`src/rtl/xa_bf_ddr_rd_sched_pkg.sv`:
```
// Shared encodings for the DDR3 read scheduler: FSM states, job types and
// completion status codes.
package xa_bf_sched_pkg;

  typedef enum logic [3:0] {
    ST_IDLE  = 4'b0001,
    ST_ISSUE = 4'b0010,
    ST_WAIT  = 4'b0100,
    ST_RESP  = 4'b1000
  } sched_state_e;

  typedef enum logic [1:0] {
    JOB_PARAM = 2'b00,
    JOB_RAM0  = 2'b01,
    JOB_RAM1  = 2'b10,
    JOB_RSVD  = 2'b11
  } job_type_e;

  typedef enum logic {
    STAT_OK      = 1'b0,
    STAT_TIMEOUT = 1'b1
  } job_status_e;

  localparam logic [15:0] TMO_CNT_MAX = 16'hFFFF;

endpackage

```
`src/rtl/xa_bf_ddr_rd_sched_rr_pick.sv`:
```
// Combinational round-robin picker: first set pend bit at or above the
// pointer, wrapping around the channel count.
module xa_bf_rr_pick
  import xa_bf_sched_pkg::*;
#(
  parameter int P_REQ_NUM = 4,
  localparam int IW = $clog2(P_REQ_NUM)
) (
  input  logic [P_REQ_NUM-1:0] pend_i,
  input  logic [IW-1:0]        ptr_i,
  output logic                 found_o,
  output logic [IW-1:0]        id_o
);

  logic [IW-1:0] idx;

  // P_REQ_NUM is a power of two, so the IW-bit sum wraps for free
  always_comb begin
    found_o = 1'b0;
    id_o    = '0;
    idx     = '0;
    for (int i = 0; i < P_REQ_NUM; i++) begin
      idx = ptr_i + IW'(i);
      if (!found_o && pend_i[idx]) begin
        found_o = 1'b1;
        id_o    = idx;
      end
    end
  end

endmodule

```
`src/rtl/xa_bf_ddr_rd_sched.sv`:
```
// Round-robin scheduler sharing the DDR3 read engine among beam-forming
// control channels; one job in flight, completion or timeout per channel.
module xa_bf_ddr_rd_sched
  import xa_bf_sched_pkg::*;
#(
  parameter int          P_REQ_NUM = 4,
  parameter logic [15:0] P_TIMEOUT = 16'd50000,
  localparam int IW = $clog2(P_REQ_NUM)
) (
  input  logic                   i_clk156m,
  input  logic                   i_srst,
  input  logic [P_REQ_NUM-1:0]   i_req,
  input  logic [2*P_REQ_NUM-1:0] i_req_type,
  input  logic [P_REQ_NUM-1:0]   i_cancel,
  output logic                   o_ddr_start,
  output logic [IW-1:0]          o_ddr_id,
  output logic [1:0]             o_ddr_type,
  input  logic                   i_ddr_done,
  output logic [P_REQ_NUM-1:0]   o_done,
  output logic [P_REQ_NUM-1:0]   o_timeout,
  output logic [P_REQ_NUM-1:0]   o_pend,
  output logic                   o_busy
);

  sched_state_e                state_q;
  logic [P_REQ_NUM-1:0]        pend_q, pend_d, new_req;
  logic [P_REQ_NUM-1:0][1:0]   type_q;
  logic [IW-1:0]               rr_ptr_q, id_q, pick_id;
  logic [1:0]                  ddr_type_q;
  logic                        start_q, busy_q, cancel_q, pick_found;
  logic [P_REQ_NUM-1:0]        done_q, tmo_q;
  logic [15:0]                 cnt_q;
  logic                        tmo_hit, wait_exit, grant_cancel;
  job_status_e                 wait_stat;

  xa_bf_rr_pick #(.P_REQ_NUM(P_REQ_NUM)) u_pick (
    .pend_i  (pend_q & ~i_cancel),
    .ptr_i   (rr_ptr_q),
    .found_o (pick_found),
    .id_o    (pick_id)
  );

  assign tmo_hit      = (cnt_q == P_TIMEOUT - 16'd1);
  assign wait_exit    = i_ddr_done || tmo_hit;
  assign wait_stat    = i_ddr_done ? STAT_OK : STAT_TIMEOUT;
  assign grant_cancel = cancel_q || i_cancel[id_q];

  // Cancel beats a same-cycle request; a cancelled grant already lost its pend bit
  always_comb begin
    new_req = '0;
    for (int n = 0; n < P_REQ_NUM; n++) begin
      new_req[n] = i_req[n] && !pend_q[n] &&
                   (i_req_type[2*n +: 2] != JOB_RSVD);
    end
    pend_d = (pend_q | new_req) & ~i_cancel;
    if (state_q == ST_RESP && !cancel_q) pend_d[id_q] = 1'b0;
  end

  always_ff @(posedge i_clk156m) begin
    if (i_srst) begin
      state_q    <= ST_IDLE;
      pend_q     <= '0;
      type_q     <= '0;
      rr_ptr_q   <= '0;
      id_q       <= '0;
      ddr_type_q <= 2'b00;
      start_q    <= 1'b0;
      busy_q     <= 1'b0;
      cancel_q   <= 1'b0;
      done_q     <= '0;
      tmo_q      <= '0;
      cnt_q      <= '0;
    end else begin
      pend_q  <= pend_d;
      start_q <= 1'b0;
      done_q  <= '0;
      tmo_q   <= '0;
      for (int n = 0; n < P_REQ_NUM; n++) begin
        if (new_req[n] && !i_cancel[n]) type_q[n] <= i_req_type[2*n +: 2];
      end
      case (state_q)
        ST_IDLE: begin
          if (pick_found) begin
            id_q       <= pick_id;
            ddr_type_q <= type_q[pick_id];
            start_q    <= 1'b1;
            busy_q     <= 1'b1;
            cancel_q   <= 1'b0;
            state_q    <= ST_ISSUE;
          end
        end
        ST_ISSUE: begin
          cnt_q <= '0;
          if (i_cancel[id_q]) cancel_q <= 1'b1;
          state_q <= ST_WAIT;
        end
        ST_WAIT: begin
          if (cnt_q != TMO_CNT_MAX) cnt_q <= cnt_q + 16'd1;
          if (i_cancel[id_q]) cancel_q <= 1'b1;
          // Pulse lands in the RESP cycle; done wins over a simultaneous timeout
          if (wait_exit) begin
            state_q <= ST_RESP;
            if (!grant_cancel) begin
              if (wait_stat == STAT_OK) done_q[id_q] <= 1'b1;
              else                      tmo_q[id_q]  <= 1'b1;
            end
          end
        end
        ST_RESP: begin
          rr_ptr_q <= id_q + IW'(1);
          busy_q   <= 1'b0;
          state_q  <= ST_IDLE;
        end
        default: begin
          busy_q  <= 1'b0;
          state_q <= ST_IDLE;
        end
      endcase
    end
  end

  assign o_ddr_start = start_q;
  assign o_ddr_id    = id_q;
  assign o_ddr_type  = ddr_type_q;
  assign o_done      = done_q;
  assign o_timeout   = tmo_q;
  assign o_pend      = pend_q;
  assign o_busy      = busy_q;

endmodule

```
`config.mk`:
```
export PLATFORM = ihp-sg13g2
export DESIGN_NAME = xa_bf_ddr_rd_sched
export DESIGN_NICKNAME = d
export VERILOG_FILES = /design/src/rtl/xa_bf_ddr_rd_sched_pkg.sv /design/src/rtl/xa_bf_ddr_rd_sched_rr_pick.sv /design/src/rtl/xa_bf_ddr_rd_sched.sv
export SDC_FILE = /design/constraint.sdc
export NUM_CORES = 1
export LEC_CHECK = 0
export BUFFER_PORTS_ARGS = -buffer_cell sg13g2_buf_2
export CORE_MARGIN = 35
export CORE_UTILIZATION = 50
export CTS_CLUSTER_DIAMETER = 40
export DETAILED_ROUTE_END_ITERATION = 12
export GPL_ROUTABILITY_DRIVEN = 0
export GPL_TIMING_DRIVEN = 0
export PLACE_DENSITY = 0.74
export SYNTH_ARGS = -nofsm -noshare
export SYNTH_HDL_FRONTEND = slang
export SYNTH_SLANG_ARGS = --single-unit
```
`constraint.sdc`:
```
create_clock -name i_clk156m -period 1.6 [get_ports i_clk156m]
set_input_delay 0.08 -clock i_clk156m [delete_from_list [all_inputs] [get_ports i_clk156m]]
set_output_delay 0.08 -clock i_clk156m [all_outputs]
set_load 0.01 [all_outputs]
```
==> results.py <==
metrics = {
    "timing": {
        "relSlewSlack_pct": 88.53,
        "setup_slack_ps": 156.8,
        "timing.final.hold_violations": 0,
        "fanout_violations": 0,
        "min_period_over_period_pct": 90.20,
        "post_layout_minimum_cycle_time_ps": 1443,
        "finalSetupTns_ps": 0,
        "grt_setup_unrepaired": "false",
        "timing.final.max_slew_violations": 0,
        "skew_ps": 4.058,
        "finalSetupViolations": 0,
        "max_slew.worst_pin.slew_ps": 287.7,
        "fmaxAchievable_mhz": 692.9,
        "fin_hold_ws_ps": 50.99,
    },
    "layout": {
        "postLayoutCoreUtil_pct": 62.44,
        "num-nets-final": 411,
        "syn_to_final_growth_pct": 20.85,
        "post_route_cells_drive_above_1_share_pct": 14.61,
        "final_standard_cell_count_with_taps_included_and_fillers_excluded": 397,
        "final_non_filler_cell_area_um2": 5721,
        "antennaDiodeCount": 0,
        "final.fill_count": 497,
        "seq_area_um2": 2400,
        "multi_input_comb_area_um2": 2130,
    },
    "floorplan": {
        "floorplan.initialDensity_pct": 51.66,
        "core_region_area_um2": 9163,
        "n_tap_cell": 0,
        "pin_count": 37,
        "rows": 25,
        "chipWidth_um": 167.3,
        "die_height_um": 167.3,
        "die_area_um2": 27990,
    },
    "synth": {
        "synth_cells": 282,
        "synth_xor_area_share_pct": 0,
        "synth_comb_area_leader": "simple AND/OR/NAND/NOR gates",
        "yosys.area_share.simple_pct": 26.68,
        "yosys.cell_types.count": 36,
        "syn_avg_cell_area_um2": 16.79,
        "synthesized_area_fraction_occupied_by_ao_oa_aoi_and_oai_cells_pct": 12.07,
        "synth_top_cells_by_count": "49 x sg13g2_dfrbpq_1, 35 x sg13g2_nor2_1, 33 x sg13g2_a21oi_1",
        "yosys-mux-area-fraction_pct": 6.248,
        "total_of_warnings_raised_by_yosys": 1,
        "ys_dominant_reg_cell": "sg13g2_dfrbpq_1",
        "synth_top_cell_by_area": "sg13g2_dfrbpq_1",
        "seq_area_frac_synth_pct": 50.71,
        "netlist_area_um2": 4734,
        "synth_largest_type_area_fraction_pct": 50.71,
        "synth.area.top_cells": "sg13g2_dfrbpq_1 51%, sg13g2_a21oi_1 6.3%, sg13g2_nor2_1 5.4%, sg13g2_mux2_1 3.8%, sg13g2_nand3_1 3.1%",
        "synth.most_common_cell": "sg13g2_dfrbpq_1",
        "yosys_register_bits": 49,
    },
    "outcome": {
        "status": "finished clean",
    },
    "global_route": {
        "via_count_of_the_first_global_routing_pass": 2293,
        "grt_first_pass_wirelength_um": 14390,
        "grt_max_degree": 9,
        "global_route.overflow_total": 0,
        "grt_antenna_before_repair": 0,
        "global_route.usage.total_pct": 4.489,
    },
    "worst_hold_path": {
        "min-delay-path-class": "in -> reg",
        "worstHoldPathCells": 3,
        "worst_hold_path.endpoint": "o_pend[3]",
        "min-delay-start": "i_req[3]",
    },
    "setup_path": {
        "timing.critical_path.required_ps": 1700,
        "worst-r2r-setup-slack_ps": 160,
        "critPathMaxStageDelay_ps": 210,
        "slowest_stage": "sg13g2_dfrbpq_1",
        "r2r_start": "state_q[3]",
        "timing.critical_path.from": "state_q[3]",
        "r2r_end": "cnt_q[13]",
        "cp-end-kind": "flip-flop",
        "crit_family": "buffers and inverters",
        "critical_path.startpoint_type": "flip-flop",
        "worstPathArrival_ps": 1540,
        "critPathBufInv": 4,
        "critical_path_peak_fanout": 8,
        "worstSetupPathType": "reg -> reg",
        "ff2ff_path_depth": 9,
        "path_cells": "nor2_1 > nand3b_1 > buf_8 > buf_1 > buf_2 > buf_1 > nor2_1 > nand3b_1 > a21oi_1",
    },
    "detailed_routing": {
        "detailroute.wirelength.metal3_um": 4208,
        "drt_first_pass_iters": 4,
        "routed-via-count": 2292,
        "drt_iter0_drc": 114,
        "wl_per_cell_um": 23.72,
        "drcViolationCount": 0,
        "routed_via_density": 5.773,
        "final_antenna_violating_net_count": 0,
        "route.metal4.wl_um": 348,
        "drt-metal2-wl_um": 4861,
        "wl_um": 9418,
    },
    "job": {
        "cap_violations": 0,
    },
    "clocking": {
        "cts_tree": "built",
        "worst_skew_pair.late_latency_ps": 230,
        "cts.sink_count": 49,
        "cts_made_buffers": 9,
        "maximum_clock_insertion_buffer_count": 2,
        "cts-htree-levels": 3,
        "clk_root_buffer_cell": "sg13g2_buf_4",
        "clkSlewWorstSetupHoldPaths_ps": 50,
    },
    "power": {
        "powerDensity_nw_per_um2": 407.8,
        "power_leakage_nw": 238.0,
        "worst_ir_drop_vdd_v": 0.003381,
        "report.power.total_mw": 2.333,
    },
    "placed_design": {
        "detailedPlacementHpwl_um": 7465,
        "dp_worst_setup_slack_ps": 63.89,
        "place.detailed.instances": 376,
        "placedInstanceArea_um2": 5479,
        "place.port_buffers": 35,
    },
}
[cell families after synthesis]
family	after synthesis
simple gates	138
flops	49
compound gates	58
mux	13
other cells	1
buf+inv	23
[what timing repair did]
item / 4_1_cts / 5_1_grt
setup endpoints to repair: 0 / 3
gates resized for setup: 0 / 0
setup buffers: 0 / 1
hold buffers: 2 / 2
endpoints found under the hold margin: 2 / 2
[registers in the layout, summed over array words and instances (netlist names)]
name	cells
o_ddr_start	1
o_done	4
o_busy	1
o_timeout	4
cnt_q	16
state_q	4
o_ddr_id	2
type_q	8
cancel_q	1
o_pend	4
o_ddr_type	2
rr_ptr_q	2
[cells in the final DEF (no fill, tap or decap), types with 6 or more instances in the layout]
cell / count
sg13g2_nand2b_1: 8
sg13g2_buf_2: 38
sg13g2_mux2_1: 10
sg13g2_tiehi: 49
sg13g2_dfrbpq_1: 49
sg13g2_buf_4: 10
sg13g2_buf_1: 19
sg13g2_inv_1: 16
sg13g2_a22oi_1: 6
sg13g2_nand2_1: 17
sg13g2_nor2b_1: 16
sg13g2_nor3_1: 9
sg13g2_o21ai_1: 11
sg13g2_nor2_1: 35
sg13g2_nand3_1: 16
sg13g2_nor4_1: 8
sg13g2_a21oi_1: 33
[worst register-to-register path, delay by kind of cell, from the launching register on]
kind | cells | stage delay, ps
compound gates | 1 | 90
buf+inv | 4 | 560
flops | 1 | 210
simple gates | 4 | 460
[routing by layer]
metal | vias to the layer above | GRT usage, % | share of wire [%]
Metal1 | 1218 | - | -
Metal2 | 1019 | 11.09 | 52
Metal3 | 55 | 7.128 | 45
Metal4 | 0 | 0.1401 | 3.7
Metal5 | - | 0 | 0
[layout make-up]
| type | instances | share of cell area [%] |
|---|---|---|
| inverter | 10 | 0.9832 |
| buffer | 13 | 2.442 |
| multi-input combinational | 209 | 37.23 |
| timing repair buffer | 51 | 8.214 |
| sequential | 49 | 41.96 |
| clock inverter | 7 | 0.6660 |
| clock buffer | 9 | 2.284 |
| tie | 49 | 6.216 |
[worst max-delay path by stage]
| stage | end | depth (start not counted) | slack (ps) |
|---|---|---|---|
| after global placement | cnt_q[9] | 6 | 270 |
| final | cnt_q[13] | 9 | 160 |
| after floorplan | o_ddr_type[0] | 6 | 470 |
| after detailed placement | cnt_q[13] | 9 | 60 |
| after CTS | cnt_q[13] | 9 | 40 |
| after global routing | cnt_q[13] | 9 | 60 |
[power by group]
group	switching (mW)	internal, mW	total (mW)
logic	0.0813	0.0748	0.156
clock network	0.267	0.220	0.487
registers	0.0109	1.68	1.69
total	0.359	1.97	2.33
Note: power is estimated with default switching activity, not from simulation.
